`src/rtl/xdma_st_gen_sequencer.sv`:
```
// Run controller between the XDMA stream generator and the C2H stream slave.
// Gates the AXIS handshake to a programmed packet count with idle gaps between packets.
//
// state | meaning
// IDLE  | no run active, stream blocked
// RUN   | stream passes; packet boundaries evaluated on TLAST handshakes
// GAP   | stream blocked for the programmed number of idle cycles
module xdma_st_gen_sequencer #(
    parameter int C_AXIS_TDATA_WIDTH = 128
) (
    input  logic                            M_AXIS_ACLK,
    input  logic                            M_AXIS_ARESETN,
    input  logic                            ctrl_start,
    input  logic                            ctrl_abort,
    input  logic [1:0]                      cfg_mode,
    input  logic [63:0]                     cfg_step,
    input  logic [31:0]                     cfg_num_pkts,
    input  logic [15:0]                     cfg_gap,
    output logic [31:0]                     gen_config_reg0,
    output logic [31:0]                     gen_config_reg1,
    output logic [31:0]                     gen_config_reg2,
    input  logic                            S_AXIS_TVALID,
    input  logic [C_AXIS_TDATA_WIDTH-1:0]   S_AXIS_TDATA,
    input  logic [C_AXIS_TDATA_WIDTH/8-1:0] S_AXIS_TSTRB,
    input  logic                            S_AXIS_TLAST,
    output logic                            S_AXIS_TREADY,
    output logic                            M_AXIS_TVALID,
    output logic [C_AXIS_TDATA_WIDTH-1:0]   M_AXIS_TDATA,
    output logic [C_AXIS_TDATA_WIDTH/8-1:0] M_AXIS_TSTRB,
    output logic                            M_AXIS_TLAST,
    input  logic                            M_AXIS_TREADY,
    output logic                            sts_busy,
    output logic                            sts_done,
    output logic [31:0]                     sts_pkt_cnt,
    output logic [31:0]                     sts_beat_cnt,
    output logic [31:0]                     sts_stall_cnt
);

    typedef enum logic [1:0] {
        ST_IDLE = 2'd0,
        ST_RUN  = 2'd1,
        ST_GAP  = 2'd2
    } state_t;

    state_t      state_q, state_d;
    logic [1:0]  mode_q, mode_d;
    logic [63:0] step_q, step_d;
    logic [31:0] num_pkts_q, num_pkts_d;
    logic [15:0] gap_q, gap_d;
    logic [15:0] gap_cnt_q, gap_cnt_d;
    logic        abort_pend_q, abort_pend_d;
    logic        busy_q, busy_d;
    logic        done_q, done_d;
    logic [31:0] pkt_cnt_q, pkt_cnt_d;
    logic [31:0] beat_cnt_q, beat_cnt_d;
    logic [31:0] stall_cnt_q, stall_cnt_d;

    logic        pass;
    logic        hs;
    logic [31:0] pkt_inc;

    function automatic logic [31:0] sat_inc(input logic [31:0] v);
        return (v == 32'hFFFF_FFFF) ? v : v + 32'd1;
    endfunction

    // Pass only depends on registered state, so ctrl/cfg never reach the stream combinationally.
    assign pass          = (state_q == ST_RUN);
    assign M_AXIS_TVALID = S_AXIS_TVALID & pass;
    assign S_AXIS_TREADY = M_AXIS_TREADY & pass;
    assign M_AXIS_TDATA  = S_AXIS_TDATA;
    assign M_AXIS_TSTRB  = S_AXIS_TSTRB;
    assign M_AXIS_TLAST  = S_AXIS_TLAST;
    assign hs            = M_AXIS_TVALID & M_AXIS_TREADY;
    assign pkt_inc       = sat_inc(pkt_cnt_q);

    always_comb begin
        state_d      = state_q;
        mode_d       = mode_q;
        step_d       = step_q;
        num_pkts_d   = num_pkts_q;
        gap_d        = gap_q;
        gap_cnt_d    = gap_cnt_q;
        abort_pend_d = abort_pend_q;
        busy_d       = busy_q;
        done_d       = done_q;
        pkt_cnt_d    = pkt_cnt_q;
        beat_cnt_d   = beat_cnt_q;
        stall_cnt_d  = stall_cnt_q;

        case (state_q)
            ST_IDLE: begin
                if (ctrl_start) begin
                    mode_d       = cfg_mode;
                    step_d       = cfg_step;
                    num_pkts_d   = cfg_num_pkts;
                    gap_d        = cfg_gap;
                    pkt_cnt_d    = 32'd0;
                    beat_cnt_d   = 32'd0;
                    stall_cnt_d  = 32'd0;
                    abort_pend_d = 1'b0;
                    done_d       = 1'b0;
                    busy_d       = 1'b1;
                    state_d      = ST_RUN;
                end
            end
            ST_RUN: begin
                if (M_AXIS_TVALID && !M_AXIS_TREADY) begin
                    stall_cnt_d = sat_inc(stall_cnt_q);
                end
                if (hs) begin
                    beat_cnt_d = sat_inc(beat_cnt_q);
                end
                // The run may only end on a TLAST handshake, so TVALID is never withdrawn mid-beat.
                if (hs && S_AXIS_TLAST) begin
                    pkt_cnt_d = pkt_inc;
                    if (abort_pend_q || ctrl_abort ||
                        ((num_pkts_q != 32'd0) && (pkt_inc == num_pkts_q))) begin
                        state_d      = ST_IDLE;
                        done_d       = 1'b1;
                        busy_d       = 1'b0;
                        abort_pend_d = 1'b0;
                    end else if (gap_q != 16'd0) begin
                        gap_cnt_d = gap_q;
                        state_d   = ST_GAP;
                    end
                end else if (ctrl_abort) begin
                    abort_pend_d = 1'b1;
                end
            end
            ST_GAP: begin
                if (ctrl_abort) begin
                    state_d      = ST_IDLE;
                    done_d       = 1'b1;
                    busy_d       = 1'b0;
                    abort_pend_d = 1'b0;
                end else begin
                    gap_cnt_d = gap_cnt_q - 16'd1;
                    if (gap_cnt_q == 16'd1) begin
                        state_d = ST_RUN;
                    end
                end
            end
            default: begin
                state_d = ST_IDLE;
                busy_d  = 1'b0;
            end
        endcase
    end

    always_ff @(posedge M_AXIS_ACLK or negedge M_AXIS_ARESETN) begin
        if (!M_AXIS_ARESETN) begin
            state_q      <= ST_IDLE;
            mode_q       <= 2'd0;
            step_q       <= 64'd0;
            num_pkts_q   <= 32'd0;
            gap_q        <= 16'd0;
            gap_cnt_q    <= 16'd0;
            abort_pend_q <= 1'b0;
            busy_q       <= 1'b0;
            done_q       <= 1'b0;
            pkt_cnt_q    <= 32'd0;
            beat_cnt_q   <= 32'd0;
            stall_cnt_q  <= 32'd0;
        end else begin
            state_q      <= state_d;
            mode_q       <= mode_d;
            step_q       <= step_d;
            num_pkts_q   <= num_pkts_d;
            gap_q        <= gap_d;
            gap_cnt_q    <= gap_cnt_d;
            abort_pend_q <= abort_pend_d;
            busy_q       <= busy_d;
            done_q       <= done_d;
            pkt_cnt_q    <= pkt_cnt_d;
            beat_cnt_q   <= beat_cnt_d;
            stall_cnt_q  <= stall_cnt_d;
        end
    end

    assign gen_config_reg0 = {30'd0, mode_q};
    assign gen_config_reg1 = step_q[31:0];
    assign gen_config_reg2 = step_q[63:32];
    assign sts_busy        = busy_q;
    assign sts_done        = done_q;
    assign sts_pkt_cnt     = pkt_cnt_q;
    assign sts_beat_cnt    = beat_cnt_q;
    assign sts_stall_cnt   = stall_cnt_q;

endmodule

```
`config.mk`:
```
export PLATFORM = asap7
export DESIGN_NAME = xdma_st_gen_sequencer
export DESIGN_NICKNAME = d
export VERILOG_FILES = /design/src/rtl/xdma_st_gen_sequencer.sv
export SDC_FILE = /design/constraint.sdc
export NUM_CORES = 1
export LEC_CHECK = 0
export ABC_AREA = 1
export BUFFER_PORTS_ARGS = -buffer_cell BUFx3_ASAP7_75t_R
export CAP_MARGIN = 25
export CORE_MARGIN = 2
export CORE_UTILIZATION = 56
export CORNER = TC
export DETAILED_ROUTE_END_ITERATION = 8
export HOLD_SLACK_MARGIN = 3.0
export PLACE_DENSITY_LB_ADDON = 0.12
export SLEW_MARGIN = 20
export SYNTH_ARGS = -nofsm -noshare
export SYNTH_HDL_FRONTEND = slang
export SYNTH_SLANG_ARGS = --single-unit
```
`constraint.sdc`:
```
# times in ps, capacitances in fF
create_clock -name M_AXIS_ACLK -period 1130 [get_ports M_AXIS_ACLK]
set_clock_uncertainty 10 [all_clocks]
set_input_delay 113 -clock M_AXIS_ACLK [delete_from_list [all_inputs] [get_ports M_AXIS_ACLK]]
set_output_delay 113 -clock M_AXIS_ACLK [all_outputs]
set_load 0.5 [all_outputs]
```
* Word-level counts from Yosys, hierarchy flattened
Cells that the tools add are included.
** Word-level totals
- Flip-flop bits (word level) :: 231
** Operators by class
- Eq/ne operators :: 22
- Reductions and logical operators :: 21
- $add $sub $neg :: 4
- Mux-type cells :: 34
- Bitwise operators :: 3
** Operators by type and width (number)
- 32-bit two-way mux :: 7
- 32-bit one-hot mux with 2 select lines :: 3
- 32-bit by 1-bit adder with 32-bit output (second input constant) :: 3
- 32-bit equality test (second input constant) :: 3
- 16-bit two-way mux :: 4
- 32-bit equality test :: 1
- 16-bit one-hot mux with 2 select lines :: 1
- 32-bit nonzero test :: 1
- 16-bit by 1-bit equality test with 1-bit output (second input constant) :: 1
- 4-bit AND reduction :: 4
- 16-bit nonzero test :: 1
- 16-bit by 1-bit subtractor with 16-bit output (second input constant) :: 1
- 5-bit AND reduction :: 3
- 2-bit two-way mux :: 6
- 2-bit != test (second input constant) :: 6
- 2-bit by 1-bit != test with 1-bit output (second input constant) :: 5
- 1-bit two-way mux :: 9
- 1-bit one-hot mux with 3 select lines :: 3
- 3-bit by 2-bit != test with 1-bit output (second input constant) :: 2
- 2-bit one-hot mux with 3 select lines :: 1
- 2-bit nonzero test :: 2
- 1-bit bitwise AND :: 3
- 1-bit logical AND :: 3
- 3-bit by 1-bit != test with 1-bit output (second input constant) :: 1
- 9 further kinds :: 10

* Longest topological paths before layout
Gate-level depths: netlist of run 1.
- Word-level depth :: 8
- Mapped depth :: 19

* Worst setup path after synthesis of run 1
OpenSTA, ideal clock, no wires.
- Path type :: register to register
- From :: register pkt_cnt_q[4] (netlist: sts_pkt_cnt[4])
- To :: register gap_cnt_q[10]
- Slack :: 624.9 ps
- Buffers on the path :: 2
- Cell stages (with the launch flop) :: 19
- Period minus slack after synthesis :: 505.1 ps
- Data arrival time :: 469.8 ps
- Library setup time :: 25.3 ps
- Data required time :: 1094.7 ps
- Cell sequence :: DFFASRHQNx1 -> NOR2x1 -> NAND2x1 -> NOR2x2 -> NAND2x2 -> NOR2x2 -> BUFx6f -> AOI21x1 -> XNOR2x2 -> NAND2x1 -> INVx1 -> NAND2x1 -> NOR2x1 -> NAND2x1 -> OAI21x1 -> OAI21x1 -> NAND2x2 -> BUFx4f -> OAI21x1
** On the way
- Longest elaborated chain between the ends :: 7
** RTL lines
- start: declaration :: line 54 : logic [31:0] pkt_cnt_q, pkt_cnt_d;
- start signal: assignment :: line 174 : pkt_cnt_q <= pkt_cnt_d;
- 32-bit by 1-bit adder with 32-bit output / 32-bit equality test (equally long branches) :: line 63 : return (v == 32'hFFFF_FFFF) ? v : v + 32'd1;
- 32-bit two-way mux (*) :: line 63
- 32-bit equality test (*) :: line 117 : ((num_pkts_q != 32'd0) && (pkt_inc == num_pkts_q))) begin
- 1-bit logical AND (*) :: line 117
- 1-bit logical OR (*) :: line 116 : if (abort_pend_q || ctrl_abort ||
- 2-bit != test (no source line) (*)
- 5-bit AND reduction (no source line) (*)
- end signal: assignment :: line 170 : gap_cnt_q <= gap_cnt_d;
- end: declaration :: line 50 : logic [15:0] gap_cnt_q, gap_cnt_d;
Mark *: on every way between the ends. The rest lies on a longest branch, timed or not.
A chain may end at the register's enable or synchronous reset.

* Worst setup path after layout of run 1
- From :: register pkt_cnt_q[4] (netlist: sts_pkt_cnt[4])
- To :: register gap_cnt_q[15]
Same word-level chain as after synthesis.

==> summary.txt, run 1 <==
Timing
  • Final Setup Violations: 0
  • Final Hold Vio Count: 0
  • Worst-Margin Slew: 244.8 ps
  • Max-slew violations: 0
  • Post-route setup TNS: 0 ps
  • Final period util: 55.07%
  • Fmax: 1607 MHz
  • Min Clock Period, post-route: 622.3 ps
  • Max_slew headroom: 23.51%
  • RSZ-0062 raised after global routing: false

Drt
  • Via count: 15,780
  • First drt pass iteration count: 4
  • Via density: 6.955
  • Initial drt markers: 397
  • DRC Markers: 0
  • Average routed wire per standard cell: 2.396 um
  • Antenna-violating nets left: 0
  • Drt total wl: 5437 um

Floorplanning
  • I/O pin count: 606
  • Die X: 23.93 um
  • Initial Utilization: 56.77%
  • Die Y: 23.93 um
  • Cell row count: 73
  • Core area: 391.7 um2
  • Die Area: 572.5 um2

GRT
  • Global Route Usage Sum: 10.97%
  • Pin count of the biggest net entering global routing: 177
  • GRT overflow: 0
  • Vias in the first global route: 14,490
  • Global-route wire length before repair: 8088 um

Clock network
  • Post-CTS setup buffers: 0
  • CTS Sinks: 231
  • Root buffer cell: BUFx4
  • CTS buffer count: 29
  • Worst-skew pair later-pin latency: 103 ps
  • Clock transition at the registers of the reported paths: 18 ps
  • Clk buf depth: 3
  • H-tree levels: 1
  • CTS Hold Bufs: 0
  • Post-CTS Resized: 0
  • CTS tree: done

Synthesis
  • Most frequent cells after synthesis: NOR2x1 (280), BUFx2 (236), INVx1 (232)
  • Synthesized instance count: 1,759
  • Post-synth top area share: 39.38%
  • Distinct cells, synth: 43
  • Synth Cell Area: 222.4 um2
  • #FFs+latches synth: 231
  • Top cell type by total area after synthesis: DFFASRHQNx1
  • Warnings, synthesis: 1
  • Sequential fraction of the synthesis area: 39.38%
  • Async set-or-reset flop fraction in the synthesized netlist: 100.0%
  • Count leader, synth: NOR2x1
  • Ranking of synthesized cells by area: DFFASRHQNx1 (39%), NOR2x1 (11%), BUFx2 (7.7%), AO21x1 (7.2%), OAI21x1 (5.1%)
  • Top_reg_cell synth: DFFASRHQNx1
  • Average instance area after synthesis: 0.1264 um2

Min path
  • Hold Path Class: input pin to register

Cells and area
  • N_diodes: 0
  • Final std cells w/o fill: 2,269
  • Area Overhead vs Synth: 15.08%
  • Share of layout cells above drive strength 1: 23.13%
  • Fin nets: 2,367

Setup path
  • Critical path capture point type: register
  • CP arrival: 689 ps
  • CP required: 1196 ps
  • Kind of critical path: register to register
  • CP max FO: 21
  • CP Launch Type: register

Job
  • Max_cap viols: 0

Placed design
  • I/O Buffers: 287
  • DP HPWL: 4193 um
  • Placed cells: 2,210
  • Routability cong.: 0.5931

Pwr
  • Power per cell area: 4395 nW/um2
  • Maximum vdd drop: 1.457 mV
  • Power Total: 1.125 mW
  • P_leak: 189.5 nW

Outcome
  • Status: completed
[layer usage]
metal	track usage, %	vias to the layer above	wire length, um
M1	-	5836	-
M3	18.76	1046	2182
M7	0.08893	-	5
M6	1.374	4	66
M5	4.402	82	436
M2	22.99	8416	1790
M4	7.828	398	955
[final cells by class]
type | instances | area, um2
clock buffers | 45 | 7.829
well taps | 146 | 4.257
fillers | 2231 | 135.8
inverters | 239 | 10.59
multi-input cells | 1036 | 105.0
flip-flops and latches | 231 | 87.57
repair buffers | 304 | 28.66
tie cells | 261 | 11.42
clock inverters | 7 | 0.5395
[logic make-up (layout without fill, tap and decap cells)]
group | Yosys count | after routing | share of synthesized area, %
compound gates | 383 | 383 | 17.94
buf+inv | 490 | 595 | 13.34
flops | 231 | 231 | 39.38
xor+xnor | 50 | 50 | 3.613
simple gates | 603 | 603 | 25.69
other cells | 2 | 261 | 0.03934
[sequential cells by signal, indices dropped and copies added, names as in the netlist]
register and flops:
sts_stall_cnt 32, mode_q 2, state_q 2, sts_done 1, num_pkts_q 32, abort_pend_q 1, gap_q 16, sts_beat_cnt 32
sts_busy 1, step_q 64, sts_pkt_cnt 32, gap_cnt_q 16
[critical path, stage by stage, from the launching register on]
cell and delay [ps]:
DFFASRHQNx1 76, NOR2x1 31, NAND2x1 32, NOR2x2 27, NAND2x2 34, NOR2x2 58, INVx3 47, OAI21x1 28
XOR2x2 39, NAND2x1 10, NOR2x1 13, NAND2x1 11, NOR2x1 14, AOI21x1 23, AOI21x1 43, BUFx6f 34
BUFx6f 21, OAI21x1 12, OAI21x1 14
[power by group]
group          total, mW  leakage (nW)  internal [mW]  switching (mW)
clock network      0.229          11.4          0.136          0.0932
logic              0.515           141          0.249           0.266
registers          0.380          36.8          0.308          0.0719
total               1.12           190          0.694           0.431
[cells in the final DEF (no fill, tap or decap), types with 6 or more instances in the layout]
cell         count
INVx1          231
AO21x1         184
INVx3            7
NAND2x2          7
BUFx10           7
NOR2x2           6
XNOR2x2         24
XOR2x2          25
AND4x1           7
BUFx3          292
BUFx8           36
OR3x1           37
DFFASRHQNx1    231
OAI22x1         19
NOR3x1           6
AO32x1          12
NOR2x1         280
TIELOx1         30
AND2x2          38
TIEHIx1        231
OAI21x1         97
AOI21x1         38
NAND2x1        121
OA21x2          22
NAND3x1         38
INVx2            7
AND3x1          50
[per-stage QoR]
stage / hold slack (ps) / utilization (%) / setup slack (ps) / cell area (um2)
CTS: 13.06 / 64.74 / 520.2 / 253.6
global placement: 46.15 / 62.53 / 526.1 / 244.9
detailed placement: 45.93 / 62.60 / 525.4 / 245.2
global route: 7.616 / 65.34 / 486.3 / 255.9
finish: 17.94 / 65.34 / 507.7 / 255.9
floorplan: 44.09 / - / 624.9 / 233.7
[final timing paths]
check	from	end	slack [ps]	depth (start not counted)
max reg2reg	sts_pkt_cnt[4]	gap_cnt_q[15]	508	18
min	cfg_step[2]	step_q[2]	18	2
max in group asynchronous	M_AXIS_ARESETN	sts_pkt_cnt[6]	896	5
min reg2reg	abort_pend_q	abort_pend_q	46	1
max	sts_pkt_cnt[4]	gap_cnt_q[15]	508	18
min in group asynchronous	M_AXIS_ARESETN	sts_pkt_cnt[16]	32	3
No activity file was read; power rests on OpenSTA's default activity.
==> run 2: changes to the inputs <==
- CORE_UTILIZATION: 56 -> 47
- clock period: 1130 -> 550 ps (I/O delays scaled with it)
==> run 2 against run 1 <==
Effect of this change:
- sequential power increased by 110%
- final cell count is 11% higher
- clock power is 82% higher
- routed wire length increased by 3.6%
- critical path type unchanged
- via count grew 7.7%
- fmax grew 17%
==> summary.txt, run 2 (synthesis results as in run 1) <==
Outcome
  • Status: completed

Cells and area
  • Fin nets: 2,617 (+11%)
  • Final std cells w/o fill: 2,519 (+11%)
  • N_diodes: 0 (unchanged)
  • Largest register by flop count: step_q
  • Most frequent cells in the layout: BUFx3 (322), NOR2x1 (280), BUFx2 (236)
  • Most common cell after layout, fill and taps aside: BUFx3
  • Fill cell count: 2,460 (+10%)
  • Max reg flops: 64 (unchanged)
  • Share of layout cells above drive strength 1: 30.88% (+7.7 points)
  • Area Overhead vs Synth: 22.73%

Timing
  • Fmax: 1887 MHz (+17%)
  • RSZ-0062 raised after global routing: false
  • Max-slew violations: 0 (unchanged)
  • Final period util: 96.38% (+41 points)
  • Worst-Margin Slew: 228.5 ps (-16.28 ps)
  • Max_slew headroom: 28.60% (+5.1 points)
  • Min Clock Period, post-route: 530.1 ps (-92.27 ps)
  • Final Hold Vio Count: 0 (unchanged)
  • Final Setup Violations: 0 (unchanged)
  • Post-route setup TNS: 0 ps (unchanged)

Setup path
  • CP required: 616 ps (-580 ps)
  • Critical path capture point type: register
  • Register-to-Register Path Depth: 16 (-2)
  • CP arrival: 596 ps (-93 ps)
  • CP cell instances: NOR2x1 > AND2x2 > NAND2x1 > NOR2x1 > AND3x1 > NAND2x1 > OR3x1 > NOR2x1 > NAND2x1 > NOR2x2 > NAND2x1 > OAI21x1 > NAND2x2 > BUFx6f > NOR2x1 > AO21x1
  • R2R Path Start: sts_beat_cnt[0]
  • R2r endpoint: sts_beat_cnt[11]
  • R2r setup slk: 20 ps (-488 ps)
  • Buf/Inv on CP: 1 (-2)
  • CP max FO: 36 (+71%)
  • Critical Path Max Stage Delay: 72 ps (-4 ps)
  • CP Launch Type: register
  • Critical path's slowest cell: DFFASRHQNx1
  • Top cell family by delay on the critical path: simple AND/OR/NAND/NOR gates
  • Kind of critical path: register to register

Drt
  • Initial drt markers: 336 (-15%)
  • First drt pass iteration count: 4 (unchanged)
  • DRC Markers: 0 (unchanged)
  • Via count: 16,990 (+7.7%)
  • Antenna-violating nets left: 0 (unchanged)
  • Via density: 6.745 (-3.0%)
  • Drt total wl: 5633 um (+3.6%)
  • Average routed wire per standard cell: 2.236 um (-6.7%)

Floorplanning
  • Cell row count: 79 (+8.2%)
  • Die Y: 25.75 um (+7.6%)
  • I/O pin count: 606 (unchanged)
  • Die X: 25.75 um (+7.6%)
  • Core area: 461.9 um2 (+18%)
  • Initial Utilization: 48.15% (-8.6 points)
  • Die Area: 663.1 um2 (+16%)

Pwr
  • P_leak: 207.9 nW (+9.7%)
  • Power Total: 2.294 mW (+100%)
  • Maximum vdd drop: 4.723 mV (+220%)
  • Power per cell area: 8403 nW/um2 (+91%)

Placed design
  • Routability cong.: 0.5769 (-2.7%)
  • I/O Buffers: 287 (unchanged)
  • DP HPWL: 4202 um (+0.22%)
  • Placed cells: 2,256 (+2.1%)

Job
  • Max_cap viols: 0 (unchanged)

Clock network
  • Clock transition at the registers of the reported paths: 16 ps (about the same)
  • Root buffer cell: BUFx8
  • CTS Sinks: 231 (unchanged)
  • Clk buf depth: 3 (unchanged)
  • H-tree levels: 1 (unchanged)
  • CTS buffer count: 16 (-45%)
  • CTS tree: done
  • Worst-skew pair later-pin latency: 85 ps (-18 ps)

GRT
  • Pin count of the biggest net entering global routing: 139 (-21%)
  • GRT overflow: 0 (unchanged)
  • Vias in the first global route: 15,580 (+7.5%)
  • Global-route wire length before repair: 8569 um (+5.9%)
  • Global Route Usage Sum: 9.762% (-1.2 points)

Min path
  • Hold Path Origin: cfg_step[35]
  • Hold EP: step_q[35]
  • Hold path depth: 4 (+2)
  • Hold Path Class: input pin to register
[run 2: changes by cell type in the layout (fill, tap and decap cells not counted)]
| cell | change |
|---|---|
| BUFx10 | -3 |
| BUFx4 | -3 |
| BUFx6f | +5 |
| BUFx24 | -4 |
| BUFx2 | +234 |
| CKINVDCx8 | +1 |
| INVx4 | +1 |
| BUFx4f | +1 |
| BUFx8 | -33 |
| INVx3 | -6 |
| BUFx16f | +14 |
| BUFx3 | +30 |
| INVx6 | +1 |
[run 2: worst max path at each step]
stage	start	endpoint	slack, ps	cells after the start
2_1_floorplan	sts_pkt_cnt[4]	gap_cnt_q[10]	45	18
3_3_place_gp	sts_pkt_cnt[1]	gap_cnt_q[3]	28	17
3_5_place_dp	sts_pkt_cnt[1]	gap_cnt_q[4]	22	17
4_1_cts	sts_pkt_cnt[1]	gap_cnt_q[0]	20	17
5_1_grt	sts_beat_cnt[0]	sts_beat_cnt[27]	2	16
6_report	sts_beat_cnt[0]	sts_beat_cnt[11]	20	16
[run 2: stage by stage]
stage	hold WS, ps	cell area, um2	util, %	worst slack [ps]
6_report	11.67	272.9	59.09	19.93
5_1_grt	5.036	272.9	59.09	2.081
4_1_cts	7.131	272.2	58.94	19.58
3_5_place_dp	46.01	248.8	53.86	22.25
3_3_place_gp	46.27	248.8	53.86	27.74
2_1_floorplan	23.84	233.7	-	44.91
[run 2: power by group]
part	switching (mW)	total (mW)	internal (mW)	leakage, nW
Sequential	0.150	0.783	0.634	36.8
Combinational	0.559	1.09	0.535	161
Clock	0.190	0.417	0.226	9.60
Total	0.898	2.29	1.39	208
[run 2: worst reg2reg max path, delay by kind of cell (launching register included)]
| kind | cells | stage delay (ps) |
|---|---|---|
| AO/OA/AOI/OAI | 2 | 44 |
| AND/OR/NAND/NOR | 13 | 363 |
| buffers and inverters | 1 | 34 |
| flip-flops | 1 | 72 |
[run 2: what timing repair did]
| action | CTS | global route |
|---|---|---|
| setup endpoints to repair | 0 | 16 |
| gates resized for setup | 0 | 1 |
| hold buffers | 233 | 0 |
| setup buffers | 0 | 2 |
| hold endpoints to repair | 211 | 0 |
[run 2: metal layers]
layer / vias to the layer above / wire [um] / track usage (%)
M1: 6325 / - / -
M4: 419 / 802 / 5.448
M5: 76 / 283 / 2.697
M7: - / 4 / 0.05871
M3: 1067 / 2495 / 18.13
M6: 4 / 47 / 0.8869
M2: 9100 / 2000 / 21.34
[run 2: area by class of cell]
cell class	count	area, um2	area share (%)
clock buffers	23	5.847	2.142
clock inverters	4	0.6269	0.2297
inverters	239	10.59	3.878
multi-input cells	1036	105.0	38.49
flip-flops and latches	231	87.57	32.09
well taps	158	4.607	1.688
tie cells	261	11.42	4.183
repair buffers	567	47.22	17.30
==> run 3: changes to the inputs <==
- RECOVER_POWER: not set -> 50
==> run 3 against run 2 <==
Effect of this change:
- the run now ends with max-slew violations unresolved
- sequential power about the same
- count of clock-buffer cells in the layout unchanged
- combinational power about the same
- non-clock buffer count unchanged
- critical path depth unchanged
- global-route usage unchanged
- via count unchanged
- first-iteration DRC count unchanged
- clock power about the same
- worst setup slack about the same
- critical path type unchanged
- highest routed layer unchanged
==> summary.txt, run 3 (synthesis results as in run 1) <==
Outcome
  • Status: complete, but fails checks
  • Failing checks: max-slew violations

Floorplanning
  • Die Y: 25.75 um (unchanged)
  • Initial Utilization: 48.15% (unchanged)
  • I/O pin count: 606 (unchanged)
  • Core area: 461.9 um2 (unchanged)
  • Cell row count: 79 (unchanged)
  • Die Area: 663.1 um2 (unchanged)
  • Die X: 25.75 um (unchanged)

Cells and area
  • Most frequent cells in the layout: BUFx3 (321), NOR2x1 (280), BUFx2 (240)
  • Fill cell count: 2,463 (+0.12%)
  • Share of layout cells above drive strength 1: 30.88% (unchanged)
  • N_diodes: 0 (unchanged)
  • Most common cell after layout, fill and taps aside: BUFx3
  • Largest register by flop count: step_q
  • Area Overhead vs Synth: 22.63% (about the same)
  • Final non-filler cell area: 272.7 um2 (about the same)
  • Fin nets: 2,617 (unchanged)
  • Max reg flops: 64 (unchanged)

Pwr
  • Power per cell area: 8409 nW/um2 (about the same)
  • Maximum vdd drop: 4.723 mV (about the same)
  • Power Internal: 1.395 mW (about the same)
  • P_leak: 207.4 nW (-0.21%)
  • NetSw: 0.8983 mW (about the same)
  • Power Total: 2.293 mW (about the same)
  • Clock power frac: 18.2% (about the same)
  • Sequential power share: 34.2% (about the same)
  • Combinational power share: 47.7% (about the same)
  • Switching share of power: 39.18% (about the same)

Drt
  • First drt pass iteration count: 4 (unchanged)
  • Antenna-violating nets left: 0 (unchanged)
  • Average routed wire per standard cell: 2.236 um (about the same)
  • Drt total wl: 5632 um (about the same)
  • DRC Markers: 0 (unchanged)
  • Initial drt markers: 336 (unchanged)
  • Via count: 16,990 (unchanged)
  • Via density: 6.745 (unchanged)

GRT
  • Global Route Usage Sum: 9.762% (unchanged)
  • Global-route wire length before repair: 8569 um (unchanged)
  • GRT overflow: 0 (unchanged)
  • Pin count of the biggest net entering global routing: 139 (unchanged)
  • Vias in the first global route: 15,580 (unchanged)

Placed design
  • Placed Area: 248.8 um2 (unchanged)
  • Routability cong.: 0.5769 (unchanged)
  • DP HPWL: 4202 um (unchanged)
  • I/O Buffers: 287 (unchanged)

Setup path
  • CP Launch Type: register
  • CP arrival: 596 ps (about the same)
  • CP max FO: 36 (unchanged)
  • Kind of critical path: register to register
  • R2r setup slk: 20 ps (about the same)
  • Critical path capture point type: register
  • CP required: 616 ps (about the same)

Timing
  • Worst hold slack: 11.66 ps (-0.002300 ps)
  • Worst-Margin Slew: 383.6 ps (+155.1 ps)
  • Final Hold Vio Count: 0 (unchanged)
  • Post-route setup TNS: 0 ps (unchanged)
  • Final Setup Violations: 0 (unchanged)
  • Max-slew violations: 66 (+66)
  • Final period util: 96.38% (about the same)
  • Max_slew headroom: -19.87% (-48 points)
  • Fmax: 1887 MHz (about the same)
  • Min Clock Period, post-route: 530.1 ps (+0.002900 ps)
  • RSZ-0062 raised after global routing: false

Clock network
  • Worst-skew pair later-pin latency: 85 ps (about the same)
  • CTS Sinks: 231 (unchanged)
  • Clock transition at the registers of the reported paths: 16 ps (about the same)
  • Root buffer cell: BUFx8
  • CTS tree: done
  • Clk buf depth: 3 (unchanged)
  • CTS buffer count: 16 (unchanged)
  • H-tree levels: 1 (unchanged)

Min path
  • Hold Path Class: input pin to register

Job
  • Max_cap viols: 0 (unchanged)
## run 3: cell count changes in the layout (fill, tap and decap cells not counted)
cell / before / now
BUFx6f: 9 / 6
BUFx2: 236 / 240
BUFx3: 322 / 321
## run 3: layout make-up
type,instances,area [um2],share of cell area [%]
Multi-Input combinational cell,1036,105.0,38.52
Sequential cell,231,87.57,32.11
Timing Repair Buffer,567,46.99,17.23
Tie cell,261,11.42,4.186
Inverter,239,10.59,3.882
Clock buffer,23,5.847,2.144
Tap cell,158,4.607,1.690
Clock inverter,4,0.6269,0.2299
## run 3: metal layers
layer / global-route usage [%] / up-vias / share of wire (%) / wire [um]
M1: - / 6325 / - / -
M2: 21.34 / 9100 / 36 / 2000
M3: 18.13 / 1067 / 44 / 2495
M4: 5.448 / 419 / 14 / 802
M5: 2.697 / 76 / 5.0 / 283
M6: 0.8869 / 4 / 0.83 / 47
M7: 0.05871 / - / 0.071 / 4
## run 3: through the flow
step	utilization (%)	setup slack, ps	instances
2_1_floorplan	-	44.91	2018
3_5_place_dp	53.86	22.25	2256
4_1_cts	58.94	19.58	2516
6_report	59.04	19.93	2519
5_1_grt	59.04	2.081	2519
3_3_place_gp	53.86	27.74	2256
## run 3: power by group through the flow
stage / Clock [mW] / Sequential, mW / Combinational, mW
2_1_floorplan: 0 / 0.761 / 0.856
3_3_place_gp: 0 / 0.791 / 1.05
3_5_place_dp: 0 / 0.790 / 1.06
4_1_cts: 0.423 / 0.783 / 1.09
5_1_grt: 0.437 / 0.794 / 1.16
6_report: 0.417 / 0.784 / 1.09
## run 3: path summary, 6_finish.rpt
kind,from,end,cells after the start
worst max-delay path,sts_beat_cnt[0],sts_beat_cnt[11],16
worst min-delay path,cfg_step[35],step_q[35],4
worst max register to register,sts_beat_cnt[0],sts_beat_cnt[11],16
worst min register to register,abort_pend_q,abort_pend_q,1
max in group asynchronous,M_AXIS_ARESETN,step_q[60],5
min in group asynchronous,M_AXIS_ARESETN,sts_beat_cnt[21],4
## run 3: critical path: stages, from the launching register on
cell and delay (ps):
DFFASRHQNx1 72, NOR2x1 30, AND2x2 30, NAND2x1 20, NOR2x1 23, AND3x1 25, NAND2x1 19, OR3x1 31
NOR2x1 25, NAND2x1 35, NOR2x2 30, NAND2x1 28, OAI21x1 18, NAND2x2 21, BUFx6f 33, NOR2x1 21
AO21x1 26
## run 3: repair_timing
| item | CTS | global route |
|---|---|---|
| hold buffers | 233 | 0 |
| setup buffers | 0 | 2 |
| setup endpoints to repair | 0 | 16 |
| hold endpoints to repair | 211 | 0 |
| resized for setup | 0 | 1 |
